--- src/rtl/x7seg_pkg.sv ---
// Shared definitions for the seven-segment scan receiver and the display driver:
// receiver FSM states, segment code table and small helpers.
package x7seg_pkg;

    typedef enum logic [1:0] {
        StIdle,
        StSettle,
        StHold
    } state_t;

    // Active-low {a,b,c,d,e,f,g} pattern for each hex value, a on bit 6.
    localparam logic [6:0] SegCodes [16] = '{
        7'h01, 7'h4F, 7'h12, 7'h06, 7'h4C, 7'h24, 7'h20, 7'h0F,
        7'h00, 7'h04, 7'h08, 7'h60, 7'h31, 7'h42, 7'h30, 7'h38
    };

    function automatic logic is_onehot4(input logic [3:0] v);
        return (v != 4'd0) && ((v & (v - 4'd1)) == 4'd0);
    endfunction

endpackage

--- src/rtl/x7seg_decode.sv ---
// Combinational segment-pattern to hex-nibble decoder; any pattern not in the
// code table is reported invalid.
module x7seg_decode
    import x7seg_pkg::*;
(
    input  logic [6:0] pattern,
    output logic [3:0] value,
    output logic       valid
);

    always_comb begin
        value = 4'd0;
        valid = 1'b0;
        for (int i = 0; i < 16; i++) begin
            if (pattern == SegCodes[i]) begin
                value = 4'(i);
                valid = 1'b1;
            end
        end
    end

endmodule

--- src/rtl/x7seg_scan_rx.sv ---
// Receives a multiplexed 4-digit seven-segment scan, debounces each digit pattern,
// and assembles complete frames of four hex nibbles.
module x7seg_scan_rx
    import x7seg_pkg::*;
#(
    parameter int unsigned STABLE_CYCLES  = 4,
    parameter int unsigned TIMEOUT_CYCLES = 1000000
) (
    input  logic        clk,
    input  logic        clr,
    input  logic [6:0]  a_to_g,
    input  logic [3:0]  an,
    output logic [15:0] digits,
    output logic        frame_valid,
    output logic        seg_err,
    output logic        timeout
);

    localparam int unsigned CntW  = $clog2(STABLE_CYCLES + 1);
    localparam int unsigned IdleW = $clog2(TIMEOUT_CYCLES + 1);
    localparam logic [CntW-1:0]  CntOne   = CntW'(1);
    localparam logic [CntW-1:0]  CntLast  = CntW'(STABLE_CYCLES - 1);
    localparam logic [IdleW-1:0] IdleOne  = IdleW'(1);
    localparam logic [IdleW-1:0] IdleMax  = IdleW'(TIMEOUT_CYCLES);
    localparam logic [IdleW-1:0] IdleLast = IdleW'(TIMEOUT_CYCLES - 1);

    logic [10:0]      sync1_q, pat_s, prev_q;
    state_t           state_q, state_d;
    logic [CntW-1:0]  cnt_q, cnt_d;
    logic [IdleW-1:0] idle_q, idle_d;
    logic [15:0]      shadow_q, shadow_d, digits_q, digits_d;
    logic [3:0]       seen_q, seen_d, slot_sel;
    logic             fv_q, fv_d, se_q, se_d, to_q, to_d;
    logic             capture, good;
    logic [3:0]       dec_value;
    logic             dec_valid;

    x7seg_decode u_decode (
        .pattern (pat_s[6:0]),
        .value   (dec_value),
        .valid   (dec_valid)
    );

    assign slot_sel = ~pat_s[10:7];
    assign good     = capture && dec_valid && is_onehot4(slot_sel);

    // Counter holds how many cycles the current pattern has been seen, minus the current one.
    always_comb begin
        state_d = state_q;
        cnt_d   = cnt_q;
        capture = 1'b0;
        if (pat_s != prev_q) begin
            if (pat_s[10:7] == 4'b1111) begin
                state_d = StIdle;
                cnt_d   = '0;
            end else begin
                state_d = StSettle;
                cnt_d   = CntOne;
            end
        end else if (state_q == StSettle) begin
            if (cnt_q >= CntLast) begin
                capture = 1'b1;
                state_d = StHold;
            end else begin
                cnt_d = cnt_q + CntOne;
            end
        end
    end

    always_comb begin
        shadow_d = shadow_q;
        seen_d   = seen_q;
        digits_d = digits_q;
        idle_d   = idle_q;
        fv_d     = 1'b0;
        se_d     = capture && !good;
        to_d     = 1'b0;
        if (good) begin
            idle_d = '0;
        end else if (idle_q != IdleMax) begin
            idle_d = idle_q + IdleOne;
        end
        if (seen_q == 4'hF) begin
            digits_d = shadow_q;
            fv_d     = 1'b1;
            seen_d   = '0;
        end
        if (good) begin
            for (int k = 0; k < 4; k++) begin
                if (slot_sel[k]) shadow_d[k*4 +: 4] = dec_value;
            end
            seen_d = seen_d | slot_sel;
        end else if (seen_q != 4'h0 && seen_q != 4'hF && idle_q == IdleLast) begin
            // A completing capture takes priority over an expiring idle count.
            seen_d = '0;
            to_d   = 1'b1;
        end
    end

    always_ff @(posedge clk or posedge clr) begin
        if (clr) begin
            sync1_q  <= '0;
            pat_s    <= '0;
            prev_q   <= '0;
            state_q  <= StIdle;
            cnt_q    <= '0;
            idle_q   <= '0;
            shadow_q <= '0;
            seen_q   <= '0;
            digits_q <= '0;
            fv_q     <= 1'b0;
            se_q     <= 1'b0;
            to_q     <= 1'b0;
        end else begin
            sync1_q  <= {an, a_to_g};
            pat_s    <= sync1_q;
            prev_q   <= pat_s;
            state_q  <= state_d;
            cnt_q    <= cnt_d;
            idle_q   <= idle_d;
            shadow_q <= shadow_d;
            seen_q   <= seen_d;
            digits_q <= digits_d;
            fv_q     <= fv_d;
            se_q     <= se_d;
            to_q     <= to_d;
        end
    end

    assign digits      = digits_q;
    assign frame_valid = fv_q;
    assign seg_err     = se_q;
    assign timeout     = to_q;

endmodule

--- config.mk ---
export PLATFORM = ihp-sg13g2
export DESIGN_NAME = x7seg_scan_rx
export DESIGN_NICKNAME = d
export VERILOG_FILES = /design/src/rtl/x7seg_pkg.sv /design/src/rtl/x7seg_decode.sv /design/src/rtl/x7seg_scan_rx.sv
export SDC_FILE = /design/constraint.sdc
export NUM_CORES = 1
export LEC_CHECK = 0
export BUFFER_PORTS_ARGS = -buffer_cell sg13g2_buf_4
export CAP_MARGIN = 10
export CORE_MARGIN = 20
export CORE_UTILIZATION = 40
export CTS_BUF_LIST = sg13g2_buf_4 sg13g2_buf_8
export CTS_CLUSTER_DIAMETER = 200
export DETAILED_ROUTE_END_ITERATION = 8
export PLACE_DENSITY = 0.67
export SLEW_MARGIN = 25
export SYNTH_ARGS = -nofsm -noshare
export SYNTH_HDL_FRONTEND = slang
export SYNTH_SLANG_ARGS = --single-unit
--- constraint.sdc ---
create_clock -name clk -period 3.03 [get_ports clk]
set_input_delay 0.7575 -clock clk [delete_from_list [all_inputs] [get_ports clk]]
set_output_delay 0.7575 -clock clk [all_outputs]
set_load 0.01 [all_outputs]
==> flow_summary.json, run 1 <==
{
  "cts_resized": 0,
  "r2r_end": "shadow_q[13]$_DFFE_PP0P_",
  "grt_pass1_wl_mm": 17.2,
  "hold_depth": 0,
  "critPathCaptureType": "flip-flop",
  "routed_wl_mm": 10.4,
  "required_ps": 3240,
  "relSlewSlack_pct": 79.5,
  "hold_path_startpoint": "sync1_q[4]$_DFF_PP0_",
  "htreeDepth": 4,
  "synth_top_area_share_pct": 62.4,
  "first_pass_iters": 4,
  "startpoint_type": "flip-flop",
  "cts_made_buffers": 17,
  "wl_per_cell_um": 25.0,
  "r2r_cells": 5,
  "crit_start": "pat_s[7]$_DFF_PP0_",
  "hold_end": "pat_s[4]$_DFF_PP0_",
  "clock_latency_ps": 330,
  "path_cells": "xnor2_1, and4_1, nand4_1, nor4_2, mux2_1",
  "criticalPathCategory": "flip-flop to flip-flop",
  "ant_nets": 0,
  "yosysWarnings": 1,
  "path_clk_slew_ps": 40,
  "start_util_pct": 41.8,
  "core_area_um2": 18200,
  "p_leak_nw": 659,
  "fin_skew_ps": 7.54,
  "synth.avg_cell_area_um2": 22.6,
  "synth_area_um2": 7620,
  "synth_most_common_cell": "dfrbpq_1",
  "port_buffers": 31,
  "timing.fmax_ghz": 0.562,
  "pin_count": 32,
  "yosys-top-cells-area": "dfrbpq_1, mux2_1, xnor2_1, xor2_1, nor2_1",
  "num-nets-final": 416,
  "postCtsHoldBufs": 0,
  "path_buf_inv": 0,
  "die_w_um": 178,
  "diodes": 0,
  "fin_setup_tns_ps": 0,
  "drv_fanout": 1,
  "rsz0062_at_grt": "no",
  "worstMarginPinSlew_ps": 515,
  "hold_class": "flip-flop to flip-flop",
  "setup_violations": 0,
  "cts_root_buf": "buf_4",
  "ir_worst_vdd_mv": 3.87,
  "rr_startpoint": "pat_s[7]$_DFF_PP0_",
  "antenna_found_initial": 0,
  "cp_max_fo": 8,
  "vias": 2555,
  "max-cap-violations": 0,
  "period_share_pct": 58.8,
  "violations": "fanout limit",
  "cts.sinks": 97,
  "die-area_um2": 31700,
  "grt_overflow": 0,
  "layout_min_cycle_time_ps": 1780,
  "synth_top_area_cell": "dfrbpq_1",
  "cpMaxStageDelayCell": "nand4_1",
  "r2r_slack_ps": 1250,
  "cts_tree": "built",
  "synthToLayoutAreaGrowth_pct": 12.7,
  "drt_iter0_markers": 116,
  "ys_ff_latch": 97,
  "critPathArrivalTime_ps": 1990,
  "final-hold-violation-count": 0,
  "outcome": "complete, but fails checks",
  "critical-path-max-stage-delay_ps": 440,
  "gp_congestion": 0.485,
  "track_usage_pct": 4.78,
  "ys.flop_type": "dfrbpq_1",
  "rows": 35,
  "cp_top_family": "simple AND/OR/NAND/NOR gates",
  "drcViolationCount": 0,
  "synth_nets": 350,
  "netlist_top_cells_count": "dfrbpq_1, mux2_1, nor2_1",
  "syn_inst": 337,
  "synth_cell_type_count": 34,
  "grt_pass1_vias": 2733,
  "clockBufferDepth": 2,
  "grt_max_degree": 17,
  "via_per_inst": 6.14,
  "nWellTaps": 0,
  "fp.dieH_um": 178,
  "drive_above_1_share_pct": 15.1,
  "slew_violations": 0,
  "dp.final_hpwl_mm": 7.80,
  "power_density_nw_per_um2": 296,
  "ys_seq_area_share_pct": 62.4,
  "postCtsSetupRepairBufs": 0,
  "final_util_pct": 47.1
}
==> how the worst max path moves through the flow <==
| stage | to | depth (start not counted) | slack, ps |
|---|---|---|---|
| after global placement | digits[9]$_DFFE_PP0P_ | 5 | 1250 |
| after CTS | shadow_q[13]$_DFFE_PP0P_ | 5 | 1230 |
| final | shadow_q[13]$_DFFE_PP0P_ | 5 | 1250 |
| after global routing | shadow_q[12]$_DFFE_PP0P_ | 5 | 1100 |
| after detailed placement | digits[9]$_DFFE_PP0P_ | 5 | 1200 |
| after floorplan | cnt_q[0]$_DFFE_PP0P_ | 1 | 390 |
==> final cells by class <==
| cell class | instances | area, um^2 |
|---|---|---|
| repair buffers | 56 | 635 |
| inverters | 8 | 43.5 |
| multi-input cells | 223 | 2680 |
| clock buffers | 17 | 392 |
| flip-flops and latches | 97 | 4750 |
| clock inverters | 15 | 81.6 |
| fillers | 1007 | 9650 |
==> layer usage <==
| layer | GRT usage (%) | vias to the layer above | part of all wire [%] | wire (um) |
|---|---|---|---|---|
| Metal1 | - | 1394 | - | - |
| Metal2 | 11.9 | 1133 | 52 | 5420 |
| Metal3 | 7.68 | 28 | 47 | 4850 |
| Metal4 | 0 | 0 | 1.4 | 147 |
| Metal5 | 0 | - | 0 | 0 |
==> stage by stage <==
step,hold slack [ps],instance area [um^2],instances,setup slack [ps],power [mW]
final,193,8580,416,1250,2.54
after CTS,194,8580,416,1230,2.56
after global placement,184,8110,384,1250,1.83
after global routing,196,8580,416,1100,2.62
after floorplan,184,7620,337,393,1.81
after detailed placement,184,8110,384,1200,1.83
==> layout by cell type, fill, tap and decap left out, drive strengths merged, types with 11 or more instances in the layout <==
cell,Yosys,routed
mux2,35,35
dfrbpq,97,97
nor4,11,11
nor2,28,28
inv,8,23
xnor2,17,17
xor2,16,16
buf,9,73
nor3,14,14
a21oi,11,11
and2,18,18
==> sequential cells by signal, summed over array words and instances (netlist names) <==
name and flops:
idle_q 20, digits 16, shadow_q 16, pat_s 11, prev_q 11, sync1_q 11, seen_q 4, cnt_q 3
state_q 2, frame_valid 1, seg_err 1, timeout 1
==> kinds of logic after synthesis <==
logic type	Yosys count	share of synthesized area, %
xor+xnor	33	6.29
flops	97	62.4
compound gates	28	3.83
buf+inv	17	2.45
mux	35	8.34
simple gates	127	16.7
==> report_power, final <==
part | switching [mW] | total (mW) | internal (mW)
combinational | 0.0433 | 0.0731 | 0.0297
sequential | 0.00909 | 1.74 | 1.73
clock | 0.317 | 0.730 | 0.413
total | 0.369 | 2.54 | 2.17
Note: power is estimated with default switching activity, not from simulation.
==> run 2: changes to the inputs <==
==> constraint.sdc (replaced) <==
create_clock -name clk -period 1.65 [get_ports clk]
set_input_delay 0.4125 -clock clk [delete_from_list [all_inputs] [get_ports clk]]
set_output_delay 0.4125 -clock clk [all_outputs]
set_load 0.01 [all_outputs]
==> run 2 against run 1 <==
Effect of this change:
- the run still ends with fanout limit unresolved
- fmax is 15% higher
- critical path type unchanged
- largest power group unchanged
- wire length up 5.8%
- clock power up 85%
- die area did not move
- critical endpoint is now shadow_q[9]$_DFFE_PP0P_
- cell area is 2.2% higher
- critical path depth grew 4
==> flow_summary.json, run 2 (synthesis gave the netlist of run 1 again) <==
{
  "outcome": "complete, but fails checks",
  "violations": "fanout limit",
  "max-cap-violations": 0,
  "track_usage_pct": 5.03,
  "cp_max_fo": 7,
  "largest_reg_flops": 20,
  "startpoint_type": "flip-flop",
  "cts.sinks": 97,
  "setup_violations": 0,
  "slew_violations": 0,
  "final_common_cell": "dfrbpq_1",
  "routed_wl_mm": 11.0,
  "grt_pass1_vias": 2903,
  "final-hold-violation-count": 0,
  "ant_nets": 0,
  "vias": 2708,
  "drive_above_1_share_pct": 18.0,
  "die_w_um": 178,
  "htreeDepth": 4,
  "fp.dieH_um": 178,
  "rsz0062_at_grt": "no",
  "postCtsHoldBufs": 0,
  "synthToLayoutAreaGrowth_pct": 15.2,
  "first_pass_iters": 4,
  "required_ps": 1870,
  "gp_congestion": 0.486,
  "grt_max_degree": 17,
  "p_leak_nw": 648,
  "cts_tree": "built",
  "fin_skew_ps": 5.96,
  "start_util_pct": 41.8,
  "top_register": "idle_q",
  "drt_iter0_markers": 73,
  "pin_count": 32,
  "clock_latency_ps": 340,
  "path_clk_slew_ps": 40,
  "relSlewSlack_pct": 86.6,
  "fin_setup_tns_ps": 0,
  "layout_min_cycle_time_ps": 1550,
  "ir_worst_vdd_mv": 5.98,
  "final_cell_mix": "dfrbpq_1, mux2_1, buf_4",
  "clockBufferDepth": 2,
  "rows": 35,
  "final_util_pct": 48.1,
  "criticalPathCategory": "flip-flop to flip-flop",
  "worstMarginPinSlew_ps": 336,
  "dp.final_hpwl_mm": 8.20,
  "core_area_um2": 18200,
  "drcViolationCount": 0,
  "wl_per_cell_um": 25.4,
  "total_power_mw": 4.69,
  "critPathArrivalTime_ps": 1770,
  "period_share_pct": 93.8,
  "power_density_nw_per_um2": 535,
  "holdWs_ps": 155,
  "drv_fanout": 1,
  "via_per_inst": 6.24,
  "fill_cells": 1010,
  "timing.fmax_ghz": 0.646,
  "nWellTaps": 0,
  "antenna_found_initial": 0,
  "hold_class": "input port to flip-flop",
  "critPathCaptureType": "flip-flop",
  "cts_made_buffers": 17,
  "diodes": 0,
  "grt_pass1_wl_mm": 18.1,
  "die-area_um2": 31700,
  "num-nets-final": 434,
  "cts_root_buf": "buf_4",
  "grt_overflow": 0,
  "port_buffers": 31
}
-- run 2: routing by layer --
metal | vias up | routed length (um) | global-route usage, %
Metal1 | 1436 | - | -
Metal3 | 53 | 5150 | 8.44
Metal4 | 0 | 331 | 0.0432
Metal5 | - | 0 | 0
Metal2 | 1219 | 5540 | 12.0
-- run 2: report_power, final --
group | switching, mW | internal [mW] | total, mW
logic | 0.0834 | 0.0620 | 0.145
clock network | 0.594 | 0.760 | 1.35
registers | 0.0181 | 3.17 | 3.19
-- run 2: layout make-up --
| class | instances | area, um^2 | share of cell area [%] |
|---|---|---|---|
| repair buffers | 74 | 816 | 9.31 |
| inverters | 8 | 45.4 | 0.517 |
| clock buffers | 17 | 392 | 4.47 |
| multi-input cells | 223 | 2680 | 30.6 |
| clock inverters | 15 | 81.6 | 0.931 |
| flip-flops and latches | 97 | 4750 | 54.2 |
-- run 2: through the flow --
| stage | cells | worst slack [ps] | instance area [um^2] |
|---|---|---|---|
| final | 434 | 102 | 8770 |
| after global routing | 434 | 2.38 | 8770 |
| after CTS | 429 | 20.8 | 8700 |
| after detailed placement | 396 | -1.35 | 8220 |
| after global placement | 396 | 50.8 | 8220 |
| after floorplan | 337 | 182 | 7620 |
-- run 2: final timing paths --
| check | endpoint | slack [ps] | start | depth (start not counted) |
|---|---|---|---|---|
| max in group asynchronous | shadow_q[14]$_DFFE_PP0P_ | 850 | clr | 4 |
| setup / recovery | shadow_q[9]$_DFFE_PP0P_ | 100 | pat_s[4]$_DFF_PP0_ | 9 |
| hold / removal | sync1_q[4]$_DFF_PP0_ | 160 | a_to_g[4] | 1 |
| min in group asynchronous | sync1_q[5]$_DFF_PP0_ | 310 | clr | 2 |
| hold reg to reg | pat_s[0]$_DFF_PP0_ | 190 | sync1_q[0]$_DFF_PP0_ | 0 |
| setup reg to reg | shadow_q[9]$_DFFE_PP0P_ | 100 | pat_s[4]$_DFF_PP0_ | 9 |
-- run 2: worst max-delay path, cell delays in order, from the launching register on --
cell      delay [ps]
dfrbpq_1         260
buf_1            140
nor2b_1          130
nand4_1          140
o21ai_1          110
nor4_2            70
buf_2            120
nor4_2           140
buf_2            140
mux2_1           170
-- run 2: timing repair --
item | CTS | global route
gates resized for setup | 0 | 5
setup endpoints to repair | 12 | 27
pin swaps | 4 | 5
setup buffers | 1 | 5
==> run 3: changes to the inputs <==
--- a/config.mk
+++ b/config.mk
@@ -5,6 +5,7 @@
 export SDC_FILE = /design/constraint.sdc
 export NUM_CORES = 1
 export LEC_CHECK = 0
+export ABC_AREA = 1
 export BUFFER_PORTS_ARGS = -buffer_cell sg13g2_buf_4
 export CAP_MARGIN = 10
 export CORE_MARGIN = 20
==> run 3 against run 2 <==
Effect of this change:
- clock skew up 5.6 ps
- clock power about the same
- critical path type unchanged
- the flow still finishes with violations (fanout limit)
- area after synthesis is 5.3% lower
- global-route usage decreased by 0.15 points
- core utilization grew 1.5 points
==> flow_summary.json, run 3 <==
{
  "die_w_um": 174,
  "relSlewSlack_pct": 87.2,
  "diodes": 0,
  "drt-metal2-wl_mm": 5.57,
  "required_ps": 1860,
  "critPathArrivalTime_ps": 1710,
  "final_util_pct": 49.7,
  "drv_fanout": 1,
  "rr_startpoint": "pat_s[4]$_DFF_PP0_",
  "path_clk_slew_ps": 40,
  "startpoint_type": "flip-flop",
  "final_cell_mix": "dfrbpq_1, inv_1, buf_1",
  "dr_wl_metal3_mm": 4.77,
  "wl_per_cell_um": 22.5,
  "fp.dieH_um": 174,
  "yosys-top-cells-area": "dfrbpq_1, mux2_1, nor2_1, nand2_1, inv_1",
  "setup_violations": 0,
  "core_area_um2": 17200,
  "synth_nets": 375,
  "grt_overflow": 0,
  "cts_root_buf": "buf_4",
  "netlist_top_cells_count": "dfrbpq_1, inv_1, nor2_1",
  "clock_latency_ps": 340,
  "antenna_found_initial": 0,
  "top_register": "idle_q",
  "top_layer": "Metal5",
  "nWellTaps": 0,
  "ys_seq_area_share_pct": 65.9,
  "timing.fmax_ghz": 0.665,
  "synth_top_area_share_pct": 65.9,
  "final_area_um2": 8550,
  "dpl_cell_area_um2": 7940,
  "synthSimpleGateAreaFrac_pct": 19.1,
  "clockBufferDepth": 2,
  "grt_pass1_vias": 2887,
  "synth_comb_area_leader": "simple AND/OR/NAND/NOR gates",
  "fin_setup_tns_ps": 0,
  "layout_min_cycle_time_ps": 1500,
  "period_share_pct": 91.1,
  "hold_class": "input port to flip-flop",
  "yosysWarnings": 1,
  "holdWs_ps": 159,
  "via_per_inst": 5.93,
  "hold_end": "sync1_q[4]$_DFF_PP0_",
  "metal4WireLength_um": 181,
  "final-hold-violation-count": 0,
  "track_usage_pct": 4.88,
  "largest_reg_flops": 20,
  "postCtsHoldBufs": 0,
  "pin_count": 32,
  "synthMuxAreaShare_pct": 4.03,
  "ir_worst_vdd_mv": 4.56,
  "worstMarginPinSlew_ps": 321,
  "die-area_um2": 30400,
  "p_leak_nw": 593,
  "start_util_pct": 41.9,
  "drt_iter0_markers": 132,
  "synth_compound_area_share_pct": 4.93,
  "synth_area_um2": 7210,
  "pre_cts_slack_ps": 17.9,
  "r2r_cells": 13,
  "cts_tree": "built",
  "cts_made_buffers": 17,
  "hold_path_startpoint": "a_to_g[4]",
  "drcViolationCount": 0,
  "finalWorstSetupSlack_ps": 147,
  "gp_congestion": 0.482,
  "rows": 34,
  "synthToLayoutAreaGrowth_pct": 18.5,
  "htreeDepth": 4,
  "vias": 2782,
  "synth_top_area_cell": "dfrbpq_1",
  "grt_max_degree": 17,
  "drive_above_1_share_pct": 18.3,
  "num-nets-final": 469,
  "synth_xor_area_share_pct": 2.62,
  "r2r_end": "shadow_q[2]$_DFFE_PP0P_",
  "ant_nets": 0,
  "power_density_nw_per_um2": 544,
  "total_power_mw": 4.65,
  "criticalPathCategory": "flip-flop to flip-flop",
  "fin_skew_ps": 11.6,
  "stdcell_count": 469,
  "ys.flop_type": "dfrbpq_1",
  "max-cap-violations": 0,
  "outcome": "complete, but fails checks",
  "synth_cell_type_count": 27,
  "routed_wl_mm": 10.5,
  "port_buffers": 31,
  "first_pass_iters": 4,
  "cp_max_fo": 8,
  "hold_depth": 1,
  "synth_most_common_cell": "dfrbpq_1",
  "ys_ff_latch": 97,
  "final_common_cell": "dfrbpq_1",
  "violations": "fanout limit",
  "critPathCaptureType": "flip-flop",
  "dp.final_hpwl_mm": 7.82,
  "slew_violations": 0,
  "cts.sinks": 97,
  "r2r_slack_ps": 150,
  "grt_pass1_wl_mm": 17.2,
  "synth.avg_cell_area_um2": 19.9,
  "placedCellCount": 428,
  "syn_inst": 362
}
[run 3: cell types whose count changed after synthesis, moves of 7 or more]
cell and delta:
mux2_1 -19, a21oi_1 +9, nand2_1 +27, nor3_1 +13, xnor2_1 -7, o21ai_1 +11
nor2_1 +11, and2_1 -15, xor2_1 -13, inv_1 +31, a21o_1 -7
[run 3: timing repair]
| action | 4_1_cts | 5_1_grt |
|---|---|---|
| endpoints found under the setup margin | 3 | 30 |
| pin swaps | 1 | 6 |
| setup buffers | 1 | 8 |
| gates resized for setup | 0 | 14 |
| cloned | 0 | 0 |
| hold endpoints to repair | 0 | 0 |
[run 3: critical path, stage by stage (launching register included)]
cell and delay [ps]:
dfrbpq_1 260, inv_1 90, nor3_1 160, nand2b_1 130, nand3_1 90, nor3_2 50, nand3_1 70, nand2_2 60
nor2b_2 70, inv_2 50, nor2_2 70, buf_2 130, nor2_1 50, a21oi_1 70
[run 3: report_power, final]
part | switching, mW | internal (mW)
registers | 0.0157 | 3.17
clock network | 0.591 | 0.759
logic | 0.0632 | 0.0430
total | 0.670 | 3.98
[run 3: area by class of cell]
cell class	instances	area, um^2
Fill cell	959	8670
Sequential cell	97	4760
Multi-Input combinational cell	221	2260
Timing Repair Buffer	79	835
Clock buffer	17	392
Inverter	40	223
Clock inverter	15	81.6
[run 3: cell families (layout without fill, tap and decap cells)]
logic type / after synthesis / in the layout
AOI/OAI and AO/OA: 38 / 38
muxes: 16 / 16
and+or+nand+nor: 154 / 154
buffers and inverters: 44 / 151
DFF: 97 / 97
xor gates and xnor gates: 13 / 13
[run 3: routing by layer]
layer / GRT usage [%] / up-vias
Metal5: 0 / -
Metal4: 0.0444 / 2
Metal3: 8.20 / 55
Metal2: 11.7 / 1236
Metal1: - / 1489
[run 3: worst max path at each step]
stage,startpoint,endpoint
floorplan,clr,cnt_q[0]$_DFFE_PP0P_
global placement,pat_s[3]$_DFF_PP0_,seen_q[2]$_DFF_PP0_
global route,idle_q[0]$_DFFE_PP0P_,idle_q[18]$_DFFE_PP0P_
finish,pat_s[4]$_DFF_PP0_,shadow_q[2]$_DFFE_PP0P_
detailed placement,pat_s[3]$_DFF_PP0_,seen_q[0]$_DFF_PP0_
CTS,pat_s[3]$_DFF_PP0_,seen_q[0]$_DFF_PP0_
